`config.mk`:
```
export PLATFORM = ihp-sg13g2
export DESIGN_NAME = spsram320x36_arbiter
export DESIGN_NICKNAME = d
export VERILOG_FILES = /design/src/rtl/spsram320x36_arbiter.sv
export SDC_FILE = /design/constraint.sdc
export NUM_CORES = 1
export LEC_CHECK = 0
export BUFFER_PORTS_ARGS = -buffer_cell sg13g2_buf_4
export CAP_MARGIN = 20
export CORE_UTILIZATION = 40
export CTS_BUF_LIST = sg13g2_buf_8
export DETAILED_ROUTE_END_ITERATION = 12
export PLACE_DENSITY = 0.77
export SLEW_MARGIN = 0
export SYNTH_ARGS = -nofsm -noshare
export SYNTH_HDL_FRONTEND = slang
export SYNTH_SLANG_ARGS = --single-unit
```
`constraint.sdc`:
```
create_clock -name clk -period 1.65 [get_ports clk]
set_input_delay 0.165 -clock clk [delete_from_list [all_inputs] [get_ports clk]]
set_output_delay 0.165 -clock clk [all_outputs]
set_load 0.02 [all_outputs]
```
`src/rtl/spsram320x36_arbiter.sv`:
```
// Round-robin two-port arbiter/sequencer in front of a single 1RW 320x36 SRAM,
// with address range checking, fixed-latency responses and a zero-fill engine.
module spsram320x36_arbiter #(
    parameter int DW    = 36,
    parameter int AW    = 9,
    parameter int DEPTH = 320
) (
    input  logic          clk,
    input  logic          rst_n,
    input  logic          clr_start,
    output logic          clr_busy,
    input  logic          a_req_valid,
    output logic          a_req_ready,
    input  logic          a_req_we,
    input  logic [AW-1:0] a_req_addr,
    input  logic [DW-1:0] a_req_wdata,
    output logic          a_rsp_valid,
    output logic          a_rsp_err,
    output logic [DW-1:0] a_rsp_rdata,
    input  logic          b_req_valid,
    output logic          b_req_ready,
    input  logic          b_req_we,
    input  logic [AW-1:0] b_req_addr,
    input  logic [DW-1:0] b_req_wdata,
    output logic          b_rsp_valid,
    output logic          b_rsp_err,
    output logic [DW-1:0] b_rsp_rdata,
    output logic          mem_en,
    output logic          mem_we,
    output logic [AW-1:0] mem_addr,
    output logic [DW-1:0] mem_din,
    input  logic [DW-1:0] mem_dout
);

    typedef enum logic {S_IDLE, S_CLEAR} state_e;

    typedef struct packed {
        logic valid;
        logic port;   // 0 = A, 1 = B
        logic we;
        logic err;
    } tag_t;

    localparam logic [AW-1:0] LAST_ADDR = AW'(DEPTH - 1);

    state_e        state_q, state_d;
    logic [AW-1:0] clr_addr_q, clr_addr_d;
    logic          rr_last_q, rr_last_d;   // 1 = B was granted last
    logic          mem_en_q, mem_en_d;
    logic          mem_we_q, mem_we_d;
    logic [AW-1:0] mem_addr_q, mem_addr_d;
    logic [DW-1:0] mem_din_q, mem_din_d;
    tag_t          tag1_q, tag1_d, tag2_q;

    logic          gnt_a, gnt_b;
    logic          sel_we, sel_err;
    logic [AW-1:0] sel_addr;
    logic [DW-1:0] sel_wdata;

    always_comb begin
        state_d    = state_q;
        clr_addr_d = clr_addr_q;
        rr_last_d  = rr_last_q;
        mem_en_d   = 1'b0;
        mem_we_d   = 1'b0;
        mem_addr_d = '0;
        mem_din_d  = '0;
        tag1_d     = '0;
        gnt_a      = 1'b0;
        gnt_b      = 1'b0;

        unique case (state_q)
            S_CLEAR: begin
                mem_en_d   = 1'b1;
                mem_we_d   = 1'b1;
                mem_addr_d = clr_addr_q;
                clr_addr_d = clr_addr_q + 1'b1;
                if (clr_addr_q == LAST_ADDR) begin
                    state_d    = S_IDLE;
                    clr_addr_d = '0;
                end
            end
            S_IDLE: begin
                if (clr_start) begin
                    state_d    = S_CLEAR;
                    clr_addr_d = '0;
                end else begin
                    gnt_a = a_req_valid & (~b_req_valid | rr_last_q);
                    gnt_b = b_req_valid & ~gnt_a;
                end
            end
            default: state_d = S_IDLE;
        endcase

        sel_we    = gnt_b ? b_req_we    : a_req_we;
        sel_addr  = gnt_b ? b_req_addr  : a_req_addr;
        sel_wdata = gnt_b ? b_req_wdata : a_req_wdata;
        sel_err   = sel_addr > LAST_ADDR;

        // Out-of-range commands still occupy a pipeline slot so responses keep order.
        if (gnt_a | gnt_b) begin
            rr_last_d    = gnt_b;
            tag1_d.valid = 1'b1;
            tag1_d.port  = gnt_b;
            tag1_d.we    = sel_we;
            tag1_d.err   = sel_err;
            if (!sel_err) begin
                mem_en_d   = 1'b1;
                mem_we_d   = sel_we;
                mem_addr_d = sel_addr;
                mem_din_d  = sel_we ? sel_wdata : '0;
            end
        end
    end

    always_ff @(posedge clk or negedge rst_n) begin
        if (!rst_n) begin
            state_q    <= S_CLEAR;
            clr_addr_q <= '0;
            rr_last_q  <= 1'b1;
            mem_en_q   <= 1'b0;
            mem_we_q   <= 1'b0;
            mem_addr_q <= '0;
            mem_din_q  <= '0;
            tag1_q     <= '0;
            tag2_q     <= '0;
        end else begin
            state_q    <= state_d;
            clr_addr_q <= clr_addr_d;
            rr_last_q  <= rr_last_d;
            mem_en_q   <= mem_en_d;
            mem_we_q   <= mem_we_d;
            mem_addr_q <= mem_addr_d;
            mem_din_q  <= mem_din_d;
            tag1_q     <= tag1_d;
            tag2_q     <= tag1_q;
        end
    end

    assign a_req_ready = gnt_a;
    assign b_req_ready = gnt_b;
    // The FSM already sits in CLEAR during reset; mask it so the flag reads 0 until release.
    assign clr_busy    = rst_n & (state_q == S_CLEAR);

    assign mem_en   = mem_en_q;
    assign mem_we   = mem_we_q;
    assign mem_addr = mem_addr_q;
    assign mem_din  = mem_din_q;

    logic hit_a, hit_b, rd_ok;
    assign hit_a = tag2_q.valid & ~tag2_q.port;
    assign hit_b = tag2_q.valid &  tag2_q.port;
    assign rd_ok = ~tag2_q.we & ~tag2_q.err;

    assign a_rsp_valid = hit_a;
    assign a_rsp_err   = hit_a & tag2_q.err;
    assign a_rsp_rdata = (hit_a & rd_ok) ? mem_dout : '0;
    assign b_rsp_valid = hit_b;
    assign b_rsp_err   = hit_b & tag2_q.err;
    assign b_rsp_rdata = (hit_b & rd_ok) ? mem_dout : '0;

endmodule

```
### After elaboration in Yosys (flattened, before gate mapping)

Cells that the tools add are included.

* output and inout bits: 126
* bits of input ports: 133
* logic and storage cells: 64
* register bits: 66

* multiplexer cells: 27
* magnitude comparators: 1
* $add $sub $neg: 1
* bitwise logic cells: 18
* equality and inequality tests: 2

Operator list (count)
* 36-bit two-way mux: 6
* 9-bit two-way mux: 6
* 9-bit case mux with 2 select lines: 1
* 1-bit two-way mux: 12
* 1-bit AND: 10
* 9-bit by 1-bit adder with 9-bit output, second input constant: 1
* 9-bit equality test, second input constant: 1
* 9-bit greater-than comparator, second input constant: 1
* 1-bit NOT: 6
* 4-bit two-way mux: 1
* 2-bit != test, second input constant: 1
* 1-bit OR: 2
* 1-bit case mux with 2 select lines: 1

### Depth between registers and ports, before layout

Gate-level depths: netlist of run 1.

* depth after elaboration: 11
* gate-level depth with buffers: 7

### Least setup slack after synthesis of run 1

No wires, ideal clock.

* kind: reg-to-reg
* from: reg state_q
* to: reg mem_din_q[28] (netlist: mem_din[28])
* cell stages (with the launch flop): 8
* slack: 609 ps
* buffers on the path: 3
* required time: 1525 ps
* data arrival time: 916 ps
* library setup time: 125 ps
* cell sequence: dfrbpq_1 nor2b_2 and3_1 buf_8 buf_8 buf_8 mux2_1 nor3_2

* longest elaborated chain between the ends: 5
* elaborated cells on any way between the ends: 10
* classes of those cells: order compare: 1; mux: 8; bitwise: 1

RTL lines
* start: declaration: line 46 `state_e state_q, state_d;`
* start signal: assignment: line 128 `state_q <= state_d;`
* 1-bit two-way mux *: line 72 `unique case (state_q)`
* named net b_req_ready: line 21 `output logic b_req_ready,`
* 9-bit two-way mux, or another cell as far along: line 96 `sel_addr = gnt_b ? b_req_addr : a_req_addr;`
* 9-bit greater-than comparator / 36-bit two-way mux (equally long branches): line 98, 111
* 36-bit two-way mux: line 107 `if (!sel_err) begin`
* 36-bit two-way mux *: line 101 `if (gnt_a | gnt_b) begin`
* named net mem_din_d[28]: line 52 `logic [DW-1:0] mem_din_q, mem_din_d;`
* end signal: assignment: line 134 `mem_din_q <= mem_din_d;`
* end: declaration: line 52

The timed path passes the listed nets; every way through them passes the cells marked *.
A chain may end at the register's enable or synchronous reset.

### Worst setup path in the final report of run 1

* from: reg tag2_q[3] (netlist name)
* to: out a_rsp_rdata[14]

* longest elaborated chain between the ends: 3

RTL lines
* start: declaration: line 53 `tag_t tag1_q, tag1_d, tag2_q;`
* start signal: assignment: line 136 `tag2_q <= tag1_q;`
* 1-bit AND: line 151 `assign hit_a = tag2_q.valid & ~tag2_q.port;`
* 1-bit AND: line 157 `assign a_rsp_rdata = (hit_a & rd_ok) ? mem_dout : '0;`
* 36-bit two-way mux: line 157
* end: declaration: line 19 `output logic [DW-1:0] a_rsp_rdata,`

Every way passes these cells.

==> impl_metrics.py, run 1 <==
metrics = {
    "floorplanning": {
        "start_util_pct": 41.7,
        "die_height_um": 168,
        "floorplan.die_area_um2": 28300,
        "row_count": 34,
        "placeable_core_region_um2": 17000,
        "io_pins": 259,
        "die_x_extent_um": 168,
        "tap_cells": 0,
    },
    "logic_synthesis": {
        "synthMostInstantiatedCell": "and2_1",
        "syn_area_um2": 7100,
        "cell_count_after_synthesis": 424,
        "synth_flop_cell": "dfrbpq_1",
        "synth.ff_latch_count": 66,
        "synth.largest_area_cell": "dfrbpq_1",
        "synth.net_count": 557,
        "yosys.cell_types.count": 27,
        "synthesis.yosys.warnings": 1,
        "netlist_top_cells_area": "dfrbpq_1 (46%), mux2_1 (12%), and2_1 (10%), nor3_2 (6.9%), inv_1 (6.0%)",
        "synth-seq-area-share_pct": 45.6,
        "yosysTopAreaCellShare_pct": 45.6,
        "post_synth_most_frequent_cells": "and2_1 (79), inv_1 (78), dfrbpq_1 (66)",
        "avgSynthCellArea_um2": 16.7,
    },
    "detailed_routing": {
        "drt.antenna.violating_nets": 0,
        "routed_wire_length_per_instance_um": 27.7,
        "drt_drc_violations_left": 0,
        "drt-total-wl_um": 20200,
        "drt-initial-drc-count": 159,
        "drt_pre_antenna_iters": 4,
        "vias_per_cell": 5.02,
        "num_vias": 3659,
    },
    "worst_setup_path": {
        "timing.critical_path.from_type": "flop",
        "worstSetupPathType": "reg2out",
        "crit_path_end_kind": "output pin",
        "worstPathArrival_ns": 1.30,
        "critical_path.max_fanout": 8,
        "cp_data_required_time_ns": 1.48,
    },
    "pwr": {
        "total_power_mw": 4.34,
        "power_density_nw_per_um2": 387,
        "vdd_ir_drop_max_v": 0.00498,
        "total_leakage_power_nw": 469,
    },
    "finish": {
        "final_nets": 850,
        "drive_above_1_share_pct": 43.3,
        "nFillCells": 836,
        "layout.cells.non_filler": 729,
        "syn_to_final_growth_pct": 58.0,
        "number_of_diodes_added_for_antenna_fixing": 0,
    },
    "timing": {
        "layout_worst_path_cycle_share_pct": 88.8,
        "tightestPinTransition_ns": 0.438,
        "tns_ns": 0,
        "rsz_0062_raised_after_global_routing": "no",
        "timing_max_transition_violations_final": 0,
        "min_period_ns": 1.46,
        "slew_headroom_pct": 82.5,
        "final_hold_viol_count": 0,
        "fmaxAchievable_mhz": 683,
        "setup-violations-final": 0,
        "fin_worst_skew_ns": 0.00347,
        "drv_fanout": 1,
    },
    "cts": {
        "clock_sinks": 66,
        "clock_path_buffers": 2,
        "clk-insertion-delay-late_ns": 0.22,
        "cts_hold_buf": 0,
        "clock_tree.htree_level_count": 4,
        "worst_setup_hold_path_clk_slew_ns": 0.03,
        "post_cts_resize_count": 0,
        "cts_setup_buffers": 0,
        "cts_root_buffer": "buf_8",
        "cts-buffers-inserted": 17,
        "tritoncts": "built",
    },
    "place": {
        "dp.cells": 698,
        "io_buffer_count": 258,
        "detailedPlacementHpwl_um": 17800,
        "globalplace.congestion": 0.606,
    },
    "grt": {
        "wire_length_of_the_first_global_routing_pass_um": 29200,
        "grt_overflow": 0,
        "grt_pass1_vias": 3784,
        "combined_global_route_utilization_of_all_metal_layers_pct": 9.47,
        "grt_antenna_before_repair": 0,
        "grt_start_max_net_pins": 17,
    },
    "run_status": {
        "run_status": "finished with violations",
        "violations": "max-fanout violations",
    },
    "worst_hold_path": {
        "timing.hold.worst.class": "in2async",
    },
    "job": {
        "max_cap_viol_count": 0,
    },
}
-- kinds of logic after synthesis --
| group | after synthesis | synth area share, % |
|---|---|---|
| muxes | 47 | 12.0 |
| buffers and inverters | 107 | 12.6 |
| AOI/OAI and AO/OA | 31 | 4.57 |
| DFF | 66 | 45.6 |
| and+or+nand+nor | 173 | 25.3 |
-- sequential cells by signal, summed over array words and instances (netlist names) --
signal,count
mem_din,36
clr_addr_q,9
mem_addr,9
tag1_q,4
tag2_q,4
mem_en,1
mem_we,1
rr_last_q,1
state_q,1
-- worst max-delay path, stage by stage (launching register included) --
cell	delay, ns
dfrbpq_1	0.17
nor2b_1	0.16
and2_1	0.22
buf_1	0.14
buf_1	0.16
and2_1	0.13
buf_4	0.10
-- area by class of cell --
cell class	count	area [um^2]	area share, %
clock buffer	17	401	3.58
sequential	66	3230	28.8
clock inverter	14	76.2	0.680
multi-input combinational	251	2970	26.5
inverter	78	425	3.79
timing repair buffer	303	4110	36.6
-- stage by stage --
step | setup slack, ns | cell area, um^2 | hold WS (ns) | util (%)
after floorplan | 0.609 | 7100 | 0.184 | -
after CTS | 0.170 | 11200 | 0.119 | 65.9
after global routing | 0.0561 | 11200 | 0.104 | 65.9
final | 0.185 | 11200 | 0.129 | 65.9
after global placement | 0.350 | 10700 | 0.184 | 63.1
after detailed placement | 0.288 | 10700 | 0.184 | 63.1
-- layer usage --
metal   routed length (um)  vias up  global-route usage (%)  part of all wire (%)
Metal5                   0        -                       0                     0
Metal4                 124        0                       0                  0.61
Metal3                9230       33                    14.7                    46
Metal2               10800     1651                    24.3                    54
Metal1                   -     1975                       -                     -
-- cell usage in the layout (no fill, tap or decap) --
cell type  synthesis  final
buf_4              6    261
inv_1             78     92
and2_1            79     79
dfrbpq_1          66     66
mux2_1            47     47
buf_1              6     35
nor3_2            30     30
buf_8              5     17
o21ai_1           14     14
nand2_1           11     11
nor2_1            11     11
a21o_1            11     11
nand2b_1          10     10
nor2b_1            9      9
buf_2              9      7
nor3_1             6      6
and3_1             4      4
a21oi_1            4      4
and4_1             3      3
nand3_1            3      3
nand4_1            2      2
a22oi_1            2      2
nand3b_1           2      2
nor2b_2            1      1
or2_1              1      1
or3_1              1      1
-- path summary, 6_finish.rpt --
| check | slack [ns] | to | depth (start not counted) | start |
|---|---|---|---|---|
| min in group clk | 0.15 | rr_last_q | 3 | a_req_valid |
| min reg2reg | 0.19 | tag2_q[2] | 0 | tag1_q[2] |
| max in group asynchronous | 1.02 | mem_addr[2] | 3 | rst_n |
| max | 0.19 | a_rsp_rdata[14] | 6 | tag2_q[3] |
| max reg2reg | 0.29 | mem_addr[2] | 6 | state_q |
| min | 0.13 | clr_addr_q[3] | 1 | rst_n |
-- power by group --
| part | switching [mW] | total, mW | internal, mW |
|---|---|---|---|
| sequential | 0.0899 | 2.48 | 2.39 |
| clock | 0.454 | 1.23 | 0.773 |
| combinational | 0.260 | 0.633 | 0.373 |
| total | 0.804 | 4.34 | 3.53 |
No activity file was read; power rests on OpenSTA's default activity.
==> run 2, diff against run 1 <==
- CORE_ASPECT_RATIO: not set -> 1.4
- SKIP_CTS_REPAIR_TIMING: not set -> 1
==> run 2 against run 1 <==
Effect of this change: the run still ends with max-fanout violations unresolved; sequential power hardly changed; combinational power down 2%; cell count is 0.14% lower; register-to-register slack got worse by 0.02 ns; worst hold slack better by 0.00098 ns; count of clock-buffer cells in the layout unchanged; clock skew hardly changed; power down 0.64%; worst setup slack worse by 0.020 ns; design area down 0.29%; core utilization decreased by 1.6 points; sequential share of layout area increased by 0.084 points; critical endpoint is now a_rsp_rdata[7]; highest routed layer unchanged.
==> impl_metrics.py, run 2 (synthesis gave the netlist of run 1 again) <==
metrics = {
    "grt": {
        "grt_antenna_before_repair": 0,
        "grt_start_max_net_pins": 17,
        "grt_overflow": 0,
        "grt_pass1_vias": 3702,
        "combined_global_route_utilization_of_all_metal_layers_pct": 9.17,
        "wire_length_of_the_first_global_routing_pass_um": 28200,
    },
    "detailed_routing": {
        "num_vias": 3634,
        "routed_wire_length_per_instance_um": 26.3,
        "drt_drc_violations_left": 0,
        "drt_pre_antenna_iters": 4,
        "vias_per_cell": 4.99,
        "drt.antenna.violating_nets": 0,
        "drt-total-wl_um": 19200,
        "drt-initial-drc-count": 179,
    },
    "pwr": {
        "clockPowerShare_pct": 28.3,
        "combPwrFrac_pct": 14.4,
        "total_leakage_power_nw": 498,
        "sequentialPowerShare_pct": 57.3,
        "power_report.internal_total_mw": 3.53,
        "netSwitchingFraction_pct": 18.0,
        "vdd_ir_drop_max_v": 0.00482,
        "power_density_nw_per_um2": 385,
        "switching_power_mw": 0.777,
        "total_power_mw": 4.31,
    },
    "worst_setup_path": {
        "critical_path.max_fanout": 7,
        "timing.critical_path.slowest_cell_delay_ns": 0.20,
        "worstSetupPathType": "reg2out",
        "crit_slowest_cell": "and2_1",
        "worstPathArrival_ns": 1.32,
        "crit_path_end_kind": "output pin",
        "crit_chain": "nor2b_1 > and2_1 > buf_1 > buf_1 > and2_1 > buf_4",
        "cp_data_required_time_ns": 1.48,
        "critical_path.top_delay_family": "simple AND/OR/NAND/NOR gates",
        "cp.buffers_inverters": 3,
        "timing.critical_path.from_type": "flop",
    },
    "run_status": {
        "run_status": "finished with violations",
        "violations": "max-fanout violations",
    },
    "timing": {
        "timing_max_transition_violations_final": 0,
        "layout_worst_path_cycle_share_pct": 90.0,
        "min_period_ns": 1.48,
        "rsz_0062_raised_after_global_routing": "no",
        "tightestPinTransition_ns": 0.375,
        "final_hold_viol_count": 0,
        "slew_headroom_pct": 85.1,
        "setup-violations-final": 0,
        "fmaxAchievable_mhz": 674,
        "fin_worst_skew_ns": 0.00381,
        "drv_fanout": 1,
        "tns_ns": 0,
    },
    "finish": {
        "most_common_library_cell_in_the_layout_ignoring_fill_and_taps": "buf_4",
        "final_util_pct": 64.2,
        "final_nets": 849,
        "nFillCells": 855,
        "sequential_cell_area_um2": 3230,
        "drive_above_1_share_pct": 42.7,
        "mostFrequentLayoutCells": "buf_4 (258), inv_1 (92), and2_1 (79)",
        "multiInputGateArea_um2": 2970,
        "largest_register_ffs": 36,
        "layout.cells.non_filler": 728,
        "design_area_um2": 11200,
        "syn_to_final_growth_pct": 57.5,
        "number_of_diodes_added_for_antenna_fixing": 0,
    },
    "place": {
        "detailedPlacementHpwl_um": 17000,
        "dpl_cell_area_um2": 10700,
        "dp.cells": 697,
        "globalplace.congestion": 0.615,
        "io_buffer_count": 258,
    },
    "worst_hold_path": {
        "timing.hold.worst.class": "in2reg",
    },
    "cts": {
        "clk-insertion-delay-late_ns": 0.23,
        "worst_setup_hold_path_clk_slew_ns": 0.03,
        "cts_root_buffer": "buf_8",
        "clock_path_buffers": 2,
        "clock_sinks": 66,
        "tritoncts": "built",
        "cts-buffers-inserted": 17,
        "clock_tree.htree_level_count": 4,
    },
    "floorplanning": {
        "io_pins": 259,
        "row_count": 41,
        "die_x_extent_um": 148,
        "start_util_pct": 40.8,
        "die_height_um": 193,
        "tap_cells": 0,
        "floorplan.die_area_um2": 28400,
        "placeable_core_region_um2": 17400,
    },
    "job": {
        "max_cap_viol_count": 0,
    },
}
-- run 2: cell types whose count changed in the layout (fill, tap and decap cells not counted) --
cell   before  now
buf_4     261  258
buf_2       7    5
buf_1      35   39
-- run 2: stage by stage --
stage	hold WS (ns)	setup slack [ns]
2_1_floorplan	0.184	0.609
3_3_place_gp	0.184	0.302
3_5_place_dp	0.184	0.237
4_1_cts	0.121	0.0765
5_1_grt	0.121	0.0256
6_report	0.130	0.165
-- run 2: path summary, 6_finish.rpt --
check / slack (ns) / cells past startpoint / to / startpoint
min in group asynchronous: 0.15 / 1 / state_q / rst_n
setup / recovery: 0.17 / 6 / a_rsp_rdata[7] / tag2_q[3]
max in group asynchronous: 0.99 / 3 / mem_din[29] / rst_n
hold reg to reg: 0.19 / 0 / tag2_q[2] / tag1_q[2]
hold / removal: 0.13 / 2 / tag1_q[1] / b_req_we
setup reg to reg: 0.27 / 6 / mem_din[8] / state_q
-- run 2: cell type report --
type / instances / share of cell area, %
clock buffers: 17 / 3.59
clock inverters: 14 / 0.681
inverters: 78 / 3.80
multi-input cells: 251 / 26.6
flip-flops and latches: 66 / 28.9
repair buffers: 302 / 36.4
-- run 2: power by group through the flow --
| stage | clock (mW) | sequential (mW) | combinational, mW |
|---|---|---|---|
| after floorplan | 0 | 2.50 | 0.258 |
| after global placement | 0 | 2.48 | 0.619 |
| final | 1.22 | 2.47 | 0.622 |
| after CTS | 1.25 | 2.47 | 0.626 |
| after detailed placement | 0 | 2.49 | 0.624 |
| after global routing | 1.32 | 2.49 | 0.680 |
-- run 2: layer usage --
metal	wire length, um	global-route usage, %	vias to the layer above	part of all wire, %
Metal1	-	-	1981	-
Metal2	9970	23.1	1597	52
Metal3	8940	14.4	56	47
Metal4	278	0.114	0	1.4
Metal5	0	0	-	0
==> run 3, diff against run 2 <==
- CORE_ASPECT_RATIO: 1.4 -> 0.9
==> run 3 against run 2 <==
Effect of this change: the flow still finishes with violations (max-fanout violations); design area grew 0.44%; die area decreased by 0.42%; flip-flop and latch count unchanged; maximum frequency fell by 1.8%; global-route usage grew 0.17 points; combinational power increased by 0.6%; worst setup slack worse by 0.027 ns; power rose by 0.44%; non-clock buffer count increased by 5; critical endpoint is now mem_din[28]; clock skew about the same; sequential share of layout area shrank 0.13 points.
==> impl_metrics.py, run 3 (synthesis gave the netlist of run 1 again) <==
metrics = {
    "worst_setup_path": {
        "crit_path_end_kind": "flop",
        "timing.critical_path.slowest_cell_delay_ns": 0.26,
        "critPathCapture": "mem_din[28]",
        "crit_path_start": "state_q",
        "crit_chain": "nor2b_2 > and3_1 > buf_2 > buf_1 > mux2_1 > nor3_2",
        "cp_data_required_time_ns": 1.74,
        "cp.buffers_inverters": 2,
        "timing.critical_path.from_type": "flop",
        "crit_slowest_cell": "dfrbpq_1",
        "worstRegToRegCells": 6,
        "critical_path.top_delay_family": "simple AND/OR/NAND/NOR gates",
        "regToRegEndpoint": "mem_din[28]",
        "worstPathArrival_ns": 1.60,
        "worst_flop_to_flop_path_startpoint": "state_q",
        "worstSetupPathType": "reg2reg",
        "timing.reg2reg.setup_slack_ns": 0.14,
        "critical_path_cell_count": 6,
        "critical_path.max_fanout": 8,
    },
    "finish": {
        "most_common_library_cell_in_the_layout_ignoring_fill_and_taps": "buf_4",
        "sequential_cell_area_um2": 3230,
        "nFillCells": 888,
        "syn_to_final_growth_pct": 58.2,
        "number_of_diodes_added_for_antenna_fixing": 0,
        "mostFrequentLayoutCells": "buf_4 (260), inv_1 (92), and2_1 (79)",
        "drive_above_1_share_pct": 42.6,
        "final_nets": 854,
        "multiInputGateArea_um2": 2970,
        "largest_register_ffs": 36,
        "design_area_um2": 11200,
    },
    "detailed_routing": {
        "drt.antenna.violating_nets": 0,
        "num_vias": 3612,
        "drt-total-wl_um": 19600,
        "vias_per_cell": 4.93,
        "drt_pre_antenna_iters": 4,
        "routed_wire_length_per_instance_um": 26.8,
        "drt_drc_violations_left": 0,
        "drt-initial-drc-count": 161,
    },
    "floorplanning": {
        "floorplan.die_area_um2": 28300,
        "row_count": 33,
        "die_height_um": 161,
        "start_util_pct": 40.7,
        "tap_cells": 0,
        "die_x_extent_um": 175,
        "placeable_core_region_um2": 17400,
        "io_pins": 259,
    },
    "cts": {
        "clock_sinks": 66,
        "tritoncts": "built",
        "cts-buffers-inserted": 17,
        "clk-insertion-delay-late_ns": 0.22,
        "clock_tree.htree_level_count": 4,
        "cts_root_buffer": "buf_8",
        "worst_setup_hold_path_clk_slew_ns": 0.03,
        "clock_path_buffers": 2,
    },
    "timing": {
        "fin_worst_skew_ns": 0.00341,
        "setup-violations-final": 0,
        "fmaxAchievable_mhz": 662,
        "layout_worst_path_cycle_share_pct": 91.6,
        "post-route-worst-setup-slack_ns": 0.138,
        "rsz_0062_raised_after_global_routing": "no",
        "final_hold_viol_count": 0,
        "min_period_ns": 1.51,
        "tightestPinTransition_ns": 0.362,
        "tns_ns": 0,
        "drv_fanout": 1,
        "timing_max_transition_violations_final": 0,
        "slew_headroom_pct": 85.6,
    },
    "job": {
        "max_cap_viol_count": 0,
    },
    "place": {
        "detailedPlacementHpwl_um": 17200,
        "globalplace.congestion": 0.614,
        "post-place-ws_ns": 0.135,
        "dpl_cell_area_um2": 10800,
        "io_buffer_count": 258,
    },
    "pwr": {
        "total_leakage_power_nw": 489,
        "power_density_nw_per_um2": 385,
        "vdd_ir_drop_max_v": 0.00603,
    },
    "grt": {
        "wire_length_of_the_first_global_routing_pass_um": 29100,
        "grt_start_max_net_pins": 17,
        "grt_pass1_vias": 3839,
        "grt_antenna_before_repair": 0,
        "combined_global_route_utilization_of_all_metal_layers_pct": 9.33,
        "grt_overflow": 0,
    },
    "run_status": {
        "run_status": "finished with violations",
        "violations": "max-fanout violations",
    },
    "worst_hold_path": {
        "timing.hold.worst.class": "in2reg",
    },
}
run 3: power by group:
group | switching (mW) | total (mW) | internal (mW)
registers | 0.0849 | 2.47 | 2.39
clock network | 0.457 | 1.23 | 0.773
logic | 0.254 | 0.626 | 0.372
run 3: per-layer routing:
| metal | vias to the layer above | routed length (um) | track usage (%) |
|---|---|---|---|
| Metal1 | 1989 | - | - |
| Metal2 | 1572 | 10100 | 22.6 |
| Metal3 | 47 | 9260 | 15.3 |
| Metal4 | 4 | 292 | 0.290 |
| Metal5 | - | 10 | 0 |
run 3: worst min-delay path by stage:
stage	from	to	slack, ns	cells after the start
floorplan	tag1_q[0]	tag2_q[0]	0.18	0
finish	a_req_valid	rr_last_q	0.15	3
global route	b_req_we	tag1_q[1]	0.14	2
CTS	a_req_valid	rr_last_q	0.14	3
detailed placement	tag1_q[1]	tag2_q[1]	0.18	0
global placement	tag1_q[2]	tag2_q[2]	0.18	0
run 3: stage by stage:
step / total power, mW / cells / hold slack, ns / utilization (%)
after floorplan: 2.76 / 424 / 0.184 / -
after global placement: 3.10 / 702 / 0.185 / 61.7
after detailed placement: 3.12 / 702 / 0.184 / 61.7
after CTS: 4.36 / 733 / 0.139 / 64.5
after global routing: 4.51 / 733 / 0.137 / 64.5
final: 4.33 / 733 / 0.147 / 64.5
run 3: layout make-up:
cell class,count,share of cell area [%]
Sequential cell,66,28.8
Inverter,78,3.78
Clock inverter,14,0.679
Multi-Input combinational cell,251,26.5
Clock buffer,17,3.57
Timing Repair Buffer,307,36.7
run 3: worst register-to-register path: cells and delay by family, from the launching register on:
kind / cells / stage delay, ns
flops: 1 / 0.26
buf+inv: 2 / 0.41
simple gates: 3 / 0.49
mux: 1 / 0.23
